File: src/rtl/change_dispense_sequencer_if.sv
// Change dispenser bus: vending-controller command/status and coin-ejector handshake.
// slave = sequencer side, master = controller/ejector side.
interface change_dispense_sequencer_if #(
    parameter int AMT_W = 6
);
    logic             start;
    logic [AMT_W-1:0] change_amt;
    logic [4:0]       tube_empty;
    logic             coin_ack;
    logic             fault_clr;
    logic [4:0]       coin_req;
    logic             busy;
    logic             done;
    logic             short;
    logic             fault;
    logic [AMT_W-1:0] remain;

    modport slave (
        input  start, change_amt, tube_empty, coin_ack, fault_clr,
        output coin_req, busy, done, short, fault, remain
    );

    modport master (
        output start, change_amt, tube_empty, coin_ack, fault_clr,
        input  coin_req, busy, done, short, fault, remain
    );
endinterface

File: src/rtl/change_dispense_sequencer.sv
// Greedy largest-coin-first change dispenser; one req/ack handshake per coin.
// Ports: clk, reset (async active-low), bus (slave: start/change_amt/tube_empty/coin_ack/fault_clr in; coin_req/busy/done/short/fault/remain out).
module change_dispense_sequencer #(
    parameter int AMT_W       = 6,
    parameter int ACK_TIMEOUT = 16,
    parameter int TMR_W       = 5
) (
    input logic                       clk,
    input logic                       reset,
    change_dispense_sequencer_if.slave bus
);
    typedef enum logic [2:0] {
        IDLE, SELECT, REQ, DONE, SHORT, FAULT
    } state_t;

    state_t           state;
    logic [AMT_W-1:0] remain_q;
    logic [AMT_W-1:0] coin_val;
    logic [TMR_W-1:0] tmr;
    logic [4:0]       req_q;
    logic             busy_q;
    logic             done_q;
    logic             short_q;
    logic             fault_q;

    logic [4:0]       sel_oh;
    logic [AMT_W-1:0] sel_val;

    // Largest non-empty coin that does not overpay the remaining amount.
    always_comb begin
        sel_oh  = '0;
        sel_val = '0;
        if (!bus.tube_empty[4] && remain_q >= AMT_W'(20)) begin
            sel_oh  = 5'b10000;
            sel_val = AMT_W'(20);
        end else if (!bus.tube_empty[3] && remain_q >= AMT_W'(10)) begin
            sel_oh  = 5'b01000;
            sel_val = AMT_W'(10);
        end else if (!bus.tube_empty[2] && remain_q >= AMT_W'(5)) begin
            sel_oh  = 5'b00100;
            sel_val = AMT_W'(5);
        end else if (!bus.tube_empty[1] && remain_q >= AMT_W'(2)) begin
            sel_oh  = 5'b00010;
            sel_val = AMT_W'(2);
        end else if (!bus.tube_empty[0] && remain_q >= AMT_W'(1)) begin
            sel_oh  = 5'b00001;
            sel_val = AMT_W'(1);
        end
    end

    always_ff @(posedge clk or negedge reset) begin
        if (!reset) begin
            state    <= IDLE;
            remain_q <= '0;
            coin_val <= '0;
            tmr      <= '0;
            req_q    <= '0;
            busy_q   <= 1'b0;
            done_q   <= 1'b0;
            short_q  <= 1'b0;
            fault_q  <= 1'b0;
        end else begin
            done_q  <= 1'b0;
            short_q <= 1'b0;
            case (state)
                IDLE: begin
                    if (bus.start) begin
                        remain_q <= bus.change_amt;
                        busy_q   <= 1'b1;
                        state    <= SELECT;
                    end
                end
                SELECT: begin
                    if (remain_q == '0) begin
                        done_q <= 1'b1;
                        state  <= DONE;
                    end else if (sel_oh != '0) begin
                        req_q    <= sel_oh;
                        coin_val <= sel_val;
                        tmr      <= '0;
                        state    <= REQ;
                    end else begin
                        short_q <= 1'b1;
                        state   <= SHORT;
                    end
                end
                REQ: begin
                    // Ack has priority over a coincident timeout.
                    if (bus.coin_ack) begin
                        remain_q <= remain_q - coin_val;
                        req_q    <= '0;
                        state    <= SELECT;
                    end else if (tmr == TMR_W'(ACK_TIMEOUT - 1)) begin
                        req_q   <= '0;
                        fault_q <= 1'b1;
                        state   <= FAULT;
                    end else begin
                        tmr <= tmr + 1'b1;
                    end
                end
                DONE, SHORT: begin
                    busy_q <= 1'b0;
                    state  <= IDLE;
                end
                FAULT: begin
                    if (bus.fault_clr) begin
                        fault_q <= 1'b0;
                        busy_q  <= 1'b0;
                        state   <= IDLE;
                    end
                end
                default: state <= IDLE;
            endcase
        end
    end

    assign bus.coin_req = req_q;
    assign bus.busy     = busy_q;
    assign bus.done     = done_q;
    assign bus.short    = short_q;
    assign bus.fault    = fault_q;
    assign bus.remain   = remain_q;
endmodule

File: src/flat_wrapper.sv
// flat-port wrapper written by rule: the top's interface ports become plain ports
module change_dispense_sequencer_flat 
#(
    parameter int AMT_W       = 6,
    parameter int ACK_TIMEOUT = 16,
    parameter int TMR_W       = 5
)
  (clk, reset, bus_start, bus_change_amt, bus_tube_empty, bus_coin_ack, bus_fault_clr, bus_coin_req, bus_busy, bus_done, bus_short, bus_fault, bus_remain);
  change_dispense_sequencer_if #(.AMT_W(AMT_W)) bus_i ();
  input logic clk;
  input logic reset;
  input wire logic [$bits(bus_i.start)-1:0] bus_start;
  input wire logic [$bits(bus_i.change_amt)-1:0] bus_change_amt;
  input wire logic [$bits(bus_i.tube_empty)-1:0] bus_tube_empty;
  input wire logic [$bits(bus_i.coin_ack)-1:0] bus_coin_ack;
  input wire logic [$bits(bus_i.fault_clr)-1:0] bus_fault_clr;
  output wire logic [$bits(bus_i.coin_req)-1:0] bus_coin_req;
  output wire logic [$bits(bus_i.busy)-1:0] bus_busy;
  output wire logic [$bits(bus_i.done)-1:0] bus_done;
  output wire logic [$bits(bus_i.short)-1:0] bus_short;
  output wire logic [$bits(bus_i.fault)-1:0] bus_fault;
  output wire logic [$bits(bus_i.remain)-1:0] bus_remain;
  assign bus_i.start = bus_start;
  assign bus_i.change_amt = bus_change_amt;
  assign bus_i.tube_empty = bus_tube_empty;
  assign bus_i.coin_ack = bus_coin_ack;
  assign bus_i.fault_clr = bus_fault_clr;
  assign bus_coin_req = bus_i.coin_req;
  assign bus_busy = bus_i.busy;
  assign bus_done = bus_i.done;
  assign bus_short = bus_i.short;
  assign bus_fault = bus_i.fault;
  assign bus_remain = bus_i.remain;
  change_dispense_sequencer #(.AMT_W(AMT_W), .ACK_TIMEOUT(ACK_TIMEOUT), .TMR_W(TMR_W)) u_core (.clk(clk), .reset(reset), .bus(bus_i));
endmodule
File: config.mk
export PLATFORM = asap7
export DESIGN_NAME = change_dispense_sequencer_flat
export DESIGN_NICKNAME = d
export VERILOG_FILES = /design/src/rtl/change_dispense_sequencer_if.sv /design/src/rtl/change_dispense_sequencer.sv /design/src/flat_wrapper.sv
export SDC_FILE = /design/constraint.sdc
export NUM_CORES = 1
export LEC_CHECK = 0
export BUFFER_PORTS_ARGS = -buffer_cell BUFx2_ASAP7_75t_R
export CORE_ASPECT_RATIO = 0.75
export CORE_MARGIN = 2
export CORE_UTILIZATION = 61
export CORNER = TC
export DETAILED_ROUTE_END_ITERATION = 10
export HOLD_SLACK_MARGIN = 10.0
export PLACE_DENSITY = 0.95
export SETUP_SLACK_MARGIN = 2.0
export SLEW_MARGIN = 25
export SYNTH_ARGS = -nofsm -noshare
export SYNTH_HDL_FRONTEND = slang
export SYNTH_SLANG_ARGS = --single-unit
File: constraint.sdc
# times in ps, capacitances in fF
create_clock -name clk -period 810 [get_ports clk]
set_input_delay 162 -clock clk [delete_from_list [all_inputs] [get_ports clk]]
set_output_delay 162 -clock clk [all_outputs]
set_load 1 [all_outputs]
[Yosys cells after proc, flatten, opt, wreduce, memory -nomap -nowiden]
Index checks and enable logic that the tools add are counted.
Operators by class
  bitwise logic cells: 1
  eq/ne operators: 15
  reduce and logical (&&, ||, !) cells: 25
  mux-type cells: 41
  add/subtract/negate cells: 2
  magnitude comparators: 5
Operators with widths (number)
  $mux 5: 12
  $mux 6: 6
  $pmux 5 s2: 2
  $mux 3: 6
  $ne 2x2->1 const B: 6
  $pmux 3 s4: 1
  $pmux 6 s2: 1
  $reduce_and 3->1: 4
  $mux 1: 11
  $reduce_and 4->1: 2
  $eq 3x2->1 const B: 2
  $eq 3x3->1 const B: 2
  $ge 6x1->1 const B: 1
  $ge 6x2->1 const B: 1
  $ge 6x3->1 const B: 1
  $ge 6x4->1 const B: 1
  $ge 6x5->1 const B: 1
  $logic_not 6->1: 1
  $reduce_bool 2->1: 3
  $sub 6x6->6: 1
  $add 5x1->5 const B: 1
  $eq 5x4->1 const B: 1
  $logic_and 1x1->1: 5
  $logic_not 1->1: 5
  other kinds (11): 12
Storage, ports and cells
  output and inout bits: 15
  word-level logic and storage cells: 98
  register bits: 29

[Longest topological paths before layout]
Gate-level depths: netlist (run 1).
  depth in word-level cells: 11
  gate-level depth with buffers: 12
  gate-level depth less buffers: 12

[Least setup slack after synthesis (run 1)]
No wires, ideal clock.
  kind: reg-to-reg
  start: register u_core.remain_q[0] (netlist: u_core.bus.remain[0])
  end: register u_core.remain_q[4] (netlist: u_core.bus.remain[4])
  path slack: 460.0 ps
  cell stages (with the launch flop): 12
  data arrival time: 341.5 ps
  path through: DFFASRHQNx1 > AND2x2 > FAx1 > INVx1 > FAx1 > INVx1 > FAx1 > INVx1 > FAx1 > AND3x1 > AO21x1 > OA21x2
On the way
  word-level cells in the longest chain between the ends: 3
Ends and longest elaborated chain
  start: declaration: line change_dispense_sequencer.sv:17  | logic [AMT_W-1:0] remain_q;
  start signal: assignment: line change_dispense_sequencer.sv:68  | remain_q <= bus.change_amt;
  start signal: assignment: line change_dispense_sequencer.sv:90  | remain_q <= remain_q - coin_val;
  $sub 6x6->6: line change_dispense_sequencer.sv:90
  $mux 6: line change_dispense_sequencer.sv:89  | if (bus.coin_ack) begin
  $pmux 6 s2: line change_dispense_sequencer.sv:65  | case (state)
Every way passes these cells. The select of a mux whose other input is x is not followed.
A chain may end at the register's enable or synchronous reset.

[Final worst setup path (run 1)]
Ends and elaborated chain as after synthesis.

==> impl_metrics.ini, run 1 <==
[outcome]
status = finished clean

[global_route]
grt_pass1_vias = 1827
track_usage = 0.0601
overflow = 0
grt_pass1_wl_um = 878
grt_max_degree = 29

[die]
io-pin-count = 31
dieArea_um2 = 112
die_w_um = 11.5
rows = 20
die_h_um = 9.66
coreArea_um2 = 40.2
start_util = 0.647

[finish]
finish.utilization = 0.755
ff_latch_area_um2 = 10.6
multi_input_area_um2 = 13.2
num-nets-final = 272
layout-drive-gt1-share = 0.331
syn_to_final_growth_pct = 16.7
antenna_cells = 0
final_cell_mix = INVx1, BUFx2, DFFASRHQNx1, TIEHIx1, AND2x2
fill_cells = 220
final_common_cell = INVx1

[sta]
drv_slew = 0
setup_tns_ps = 0
setup_viol = 0
slew_headroom = 0.600
hold_viol = 0
rsz0062_at_grt = no
clock.fmax_mhz = 2680
period_share = 0.461
holdWs_ps = 58.4
skew_ps = 7.85
tightest_slew_ps = 128
min_period_ps = 373

[placed_design]
hpwl_um = 417
routabilityCongestion = 0.587
portBuffers = 30

[yosys]
synth_cell_types = 29
synth-seq-area-share = 0.407
yosys_warnings = 1
syn_area_um2 = 26.1
synthCells = 196
yosys_register_bits = 28
avgSynthCellArea_um2 = 0.133

[pwr]
pwr_density_cell_mw_per_mm2 = 7130
total_power_uw = 217
p_leak_uw = 0.0207
vdd_drop_max_mv = 1.87

[clocking]
root_buffer = BUFx2
clkTransAtPathRegs_ps = 50
h-tree-depth = 1
clkLatencyLatePin_ps = 55
cts_made_buffers = 3
cts_num_sinks = 28
clockBufferDepth = 2
cts_resized = 0
postCtsSetupBuffers = 0
ctsHoldBuffers = 0
cts_tree = built

[detailed_routing]
drc_errors = 0
dr.first_iter.drc_count = 54
dr_wl_m3_um = 270
m4_length_um = 69
drt_wl_total_um = 534
drt_pass1_iterations = 4
viasPerCell = 6.91
num_vias = 2010
routedWlPerCell_um = 1.84
ant_nets = 0
wl_m2_um = 176

[critical_path]
critPathMostFrequentCell = FAx1
r2r-end = u_core.bus.remain[4]
cp_max_fo = 6
cp.arrival_ps = 429
reg2reg_slack_ps = 437
cp_cell_sequence = AND2x2, FAx1, INVx1, FAx1, INVx1, FAx1, INVx1, FAx1, AND3x1, AO21x1, OA21x2
startpoint_type = flip-flop
slowest_delay_ps = 90
cp-end-kind = flip-flop
slowest_stage = DFFASRHQNx1
worstSetupPathType = flip-flop to flip-flop
rr_startpoint = u_core.bus.remain[0]
rr_worst_depth = 11
cp.required_ps = 866

[run]
timing.max_cap.violations = 0

[min_path]
min_path_type = flip-flop to flip-flop
min_to = u_core.bus.fault
hold_start = u_core.bus.fault
whs_path_depth = 1
-- stage by stage --
stage / cell area (um^2) / setup slack [ps] / cells
global route: 30.4 / 423 / 291
finish: 30.4 / 437 / 291
CTS: 30.4 / 438 / 291
floorplan: 27.2 / 460 / 223
global placement: 30.0 / 449 / 287
detailed placement: 30.0 / 440 / 287
-- flip-flops by register name, indices dropped and copies added, names as in the netlist --
name and cells:
u_core.tmr 5, u_core.state 3, u_core.coin_val 5, u_core.bus.fault 1, u_core.bus.short 1, u_core.bus.remain 6, u_core.bus.busy 1, u_core.bus.coin_req 5
u_core.bus.done 1
-- area by class of cell --
class | instances | share of cell area
flip-flops and latches | 28 | 0.349
repair buffers | 30 | 0.0719
tie cells | 28 | 0.0403
clock buffers | 4 | 0.0129
inverters | 36 | 0.0518
well taps | 40 | 0.0384
multi-input cells | 125 | 0.435
-- Yosys cell counts, drive strengths merged --
cell type	number	area (um^2)
INV	36	1.57
AO21	32	2.96
DFFASRHQN	28	10.6
AND2	22	1.92
AND3	11	0.962
OR3	8	0.700
OA21	7	0.714
AOI21	6	0.700
BUF	6	0.583
NAND2	6	0.525
AND4	4	0.437
AO32	4	0.467
FA	4	0.816
AO221	3	0.437
OAI21	3	0.350
AND5	2	0.583
AO22	2	0.277
NOR2	2	0.175
OA211	2	0.233
OAI22	2	0.292
OR4	2	0.204
AO33	1	0.146
NAND3	1	0.160
OR2	1	0.175
TIEHI	1	0.0437
-- routing by layer --
layer / track usage / share of wire
M7: 0 / 0
M6: 0 / 0
M5: 0.0138 / 0.034
M4: 0.0251 / 0.13
M3: 0.120 / 0.51
M2: 0.132 / 0.33
-- critical path: cells and delay by family, from the launching register on --
| family | cells | cell delay [ps] |
|---|---|---|
| AO/OA/AOI/OAI | 2 | 45 |
| adder cells (fa/ha/maj) | 4 | 124 |
| buffers and inverters | 3 | 57 |
| flip-flops | 1 | 90 |
| AND/OR/NAND/NOR | 2 | 61 |
-- kinds of logic (layout without fill, tap and decap cells) --
| family | count (synthesis) | after routing | synth area share |
|---|---|---|---|
| adders and majority gates | 4 | 4 | 0.0313 |
| other | 1 | 28 | 0.00168 |
| DFF | 28 | 28 | 0.407 |
| and+or+nand+nor | 59 | 59 | 0.224 |
| AOI/OAI and AO/OA | 62 | 62 | 0.252 |
| buffers and inverters | 42 | 70 | 0.0828 |
-- where the power goes --
part	total, uW	leakage (uW)	switching (uW)	internal [uW]
Sequential	75.1	0.00452	18.0	57.0
Clock	20.2	0.000443	12.2	8.00
Combinational	122	0.0158	62.6	58.9
-- worst max path at each step --
stage               slack (ps)                    to                 start
floorplan                  460  u_core.bus.remain[4]  u_core.bus.remain[0]
global placement           449  u_core.bus.remain[4]  u_core.bus.remain[0]
finish                     437  u_core.bus.remain[4]  u_core.bus.remain[0]
CTS                        438  u_core.bus.remain[4]  u_core.bus.remain[0]
global route               423  u_core.bus.remain[4]  u_core.bus.remain[0]
detailed placement         440  u_core.bus.remain[4]  u_core.bus.remain[0]
Note: power is estimated with default switching activity, not from simulation.
==> inputs of run 2 (changes only) <==
Settings changed: ABC_AREA set to 1, CORE_UTILIZATION 61 to 58, PLACE_DENSITY 0.95 to 0.94.
Clock period 810 ps to 388 ps, I/O delays scaled along.
==> impl_metrics.ini, run 2 <==
[outcome]
status = finished clean

[clocking]
cts_resized = 0
cts_tree = built
root_buffer = BUFx2
h-tree-depth = 1
cts_num_sinks = 28
postCtsSetupBuffers = 0
cts_made_buffers = 3
clkTransAtPathRegs_ps = 47
ctsHoldBuffers = 0
clkLatencyLatePin_ps = 53
clockBufferDepth = 2

[critical_path]
cp_cell_sequence = INVx1, NOR2x1, FAx1, INVx1, FAx1, INVx1, FAx1, INVx1, FAx1, AND3x1, AO21x1, AO21x1
worstSetupPathType = flip-flop to flip-flop
slowest_stage = DFFASRHQNx1
slowest_delay_ps = 71
cp.required_ps = 429
cp-end-kind = flip-flop
reg2reg_slack_ps = 20
cp.arrival_ps = 408
cp_max_fo = 4
startpoint_type = flip-flop

[yosys]
synth_cell_types = 31
avgSynthCellArea_um2 = 0.133
yosys_register_bits = 28
synth_top_area_share = 0.374
synth_flop_cell = DFFASRHQNx1
synthCells = 214
yosys_warnings = 1
async_flop_share = 1.00
yosysMostFrequentCell = INVx1
yosys.area.top_type = DFFASRHQNx1
synth_area_leaders = DFFASRHQNx1, OAI21x1, INVx1
synth_common_cells = INVx1, DFFASRHQNx1, OAI21x1
synth-seq-area-share = 0.374
syn_area_um2 = 28.4

[die]
die_h_um = 10.1
dieArea_um2 = 121
die_w_um = 12.1
rows = 21
start_util = 0.626
io-pin-count = 31
coreArea_um2 = 45.3

[finish]
syn_to_final_growth_pct = 15.7
final_common_cell = INVx1
finish.utilization = 0.725
num-nets-final = 294
layout-drive-gt1-share = 0.256
ff_latch_area_um2 = 10.6
fill_cells = 227
largest_reg_flops = 6
final_cell_mix = INVx1, BUFx2, DFFASRHQNx1, TIEHIx1, OAI21x1
multi_input_area_um2 = 14.8
antenna_cells = 0

[global_route]
track_usage = 0.0542
grt_pass1_vias = 1837
overflow = 0
grt_pass1_wl_um = 875
grt_max_degree = 29

[detailed_routing]
drt_wl_total_um = 522
drc_errors = 0
drt_pass1_iterations = 2
viasPerCell = 6.24
dr.first_iter.drc_count = 38
num_vias = 1965
ant_nets = 0
routedWlPerCell_um = 1.66

[placed_design]
portBuffers = 30
routabilityCongestion = 0.552
hpwl_um = 440

[sta]
hold_viol = 0
setup_tns_ps = 0
min_period_ps = 368
drv_slew = 0
period_share = 0.948
clock.fmax_mhz = 2720
slew_headroom = 0.624
skew_ps = 6.67
setup_viol = 0
tightest_slew_ps = 120
rsz0062_at_grt = no

[pwr]
pwr_density_cell_mw_per_mm2 = 15800
p_leak_uw = 0.0217
vdd_drop_max_mv = 6.33

[min_path]
min_path_type = input pin to async pin

[run]
timing.max_cap.violations = 0
-- run 2: changes by cell type in the layout (fill, tap and decap cells not counted), moves of 6 or more --
| cell | delta |
|---|---|
| OAI21x1 | +16 |
| AND2x2 | -15 |
| NOR2x1 | +15 |
| AO21x2 | -10 |
| INVx1 | +6 |
| NAND2x1 | +6 |
-- run 2: layer usage --
layer,up-vias,GRT usage,wire length [um],part of all wire
M1,757,-,-,-
M2,1053,0.123,190,0.36
M3,139,0.104,238,0.46
M4,16,0.0247,74,0.14
M5,0,0.0130,18,0.034
M6,0,0,0,0
M7,-,0,0,0
-- run 2: worst paths after layout --
path                                         from                endpoint  cells past startpoint
max                          u_core.bus.remain[0]    u_core.bus.remain[4]                     12
min                                         reset      u_core.coin_val[2]                      1
max reg2reg                  u_core.bus.remain[0]    u_core.bus.remain[4]                     12
min reg2reg                u_core.bus.coin_req[4]  u_core.bus.coin_req[4]                      1
max in group asynchronous                   reset    u_core.bus.remain[4]                      1
min in group clk                bus_change_amt[5]    u_core.bus.remain[5]                      3
-- run 2: power breakdown --
group	internal, uW	total, uW	switching, uW
sequential	118	165	47.3
combinational	129	312	183
clock	16.7	41.6	24.9
-- run 2: cells by family (layout without fill, tap and decap cells) --
logic type | Yosys count | count (layout) | synth area share
compound gates | 57 | 57 | 0.215
fa+ha+maj | 4 | 4 | 0.0288
simple gates | 71 | 71 | 0.271
other cells | 1 | 28 | 0.00154
xor+xnor | 1 | 1 | 0.00565
flops | 28 | 28 | 0.374
buf+inv | 52 | 84 | 0.104
-- run 2: per-stage QoR --
| step | instance area (um^2) | worst slack, ps | power, uW | hold slack, ps | instances |
|---|---|---|---|---|---|
| 2_1_floorplan | 29.6 | 21.4 | 440 | 54.8 | 241 |
| 3_3_place_gp | 32.4 | 36.8 | 475 | 56.6 | 311 |
| 3_5_place_dp | 32.4 | 25.5 | 480 | 57.1 | 311 |
| 4_1_cts | 32.8 | 21.4 | 521 | 37.3 | 315 |
| 5_1_grt | 32.8 | 4.56 | 541 | 36.4 | 315 |
| 6_report | 32.8 | 20.3 | 518 | 37.2 | 315 |
-- run 2: cell type report --
cell class              count  area share
multi-input cells         133       0.449
flip-flops and latches     28       0.323
repair buffers             34      0.0773
inverters                  46      0.0635
well taps                  42      0.0373
tie cells                  28      0.0373
clock buffers               4      0.0120
-- run 2: worst max-delay path: cells and delay by family (launching register included) --
kind            cells  cell delay [ps]
compound gates      2               35
buf+inv             4               86
fa+ha+maj           4              109
flops               1               71
simple gates        2               54
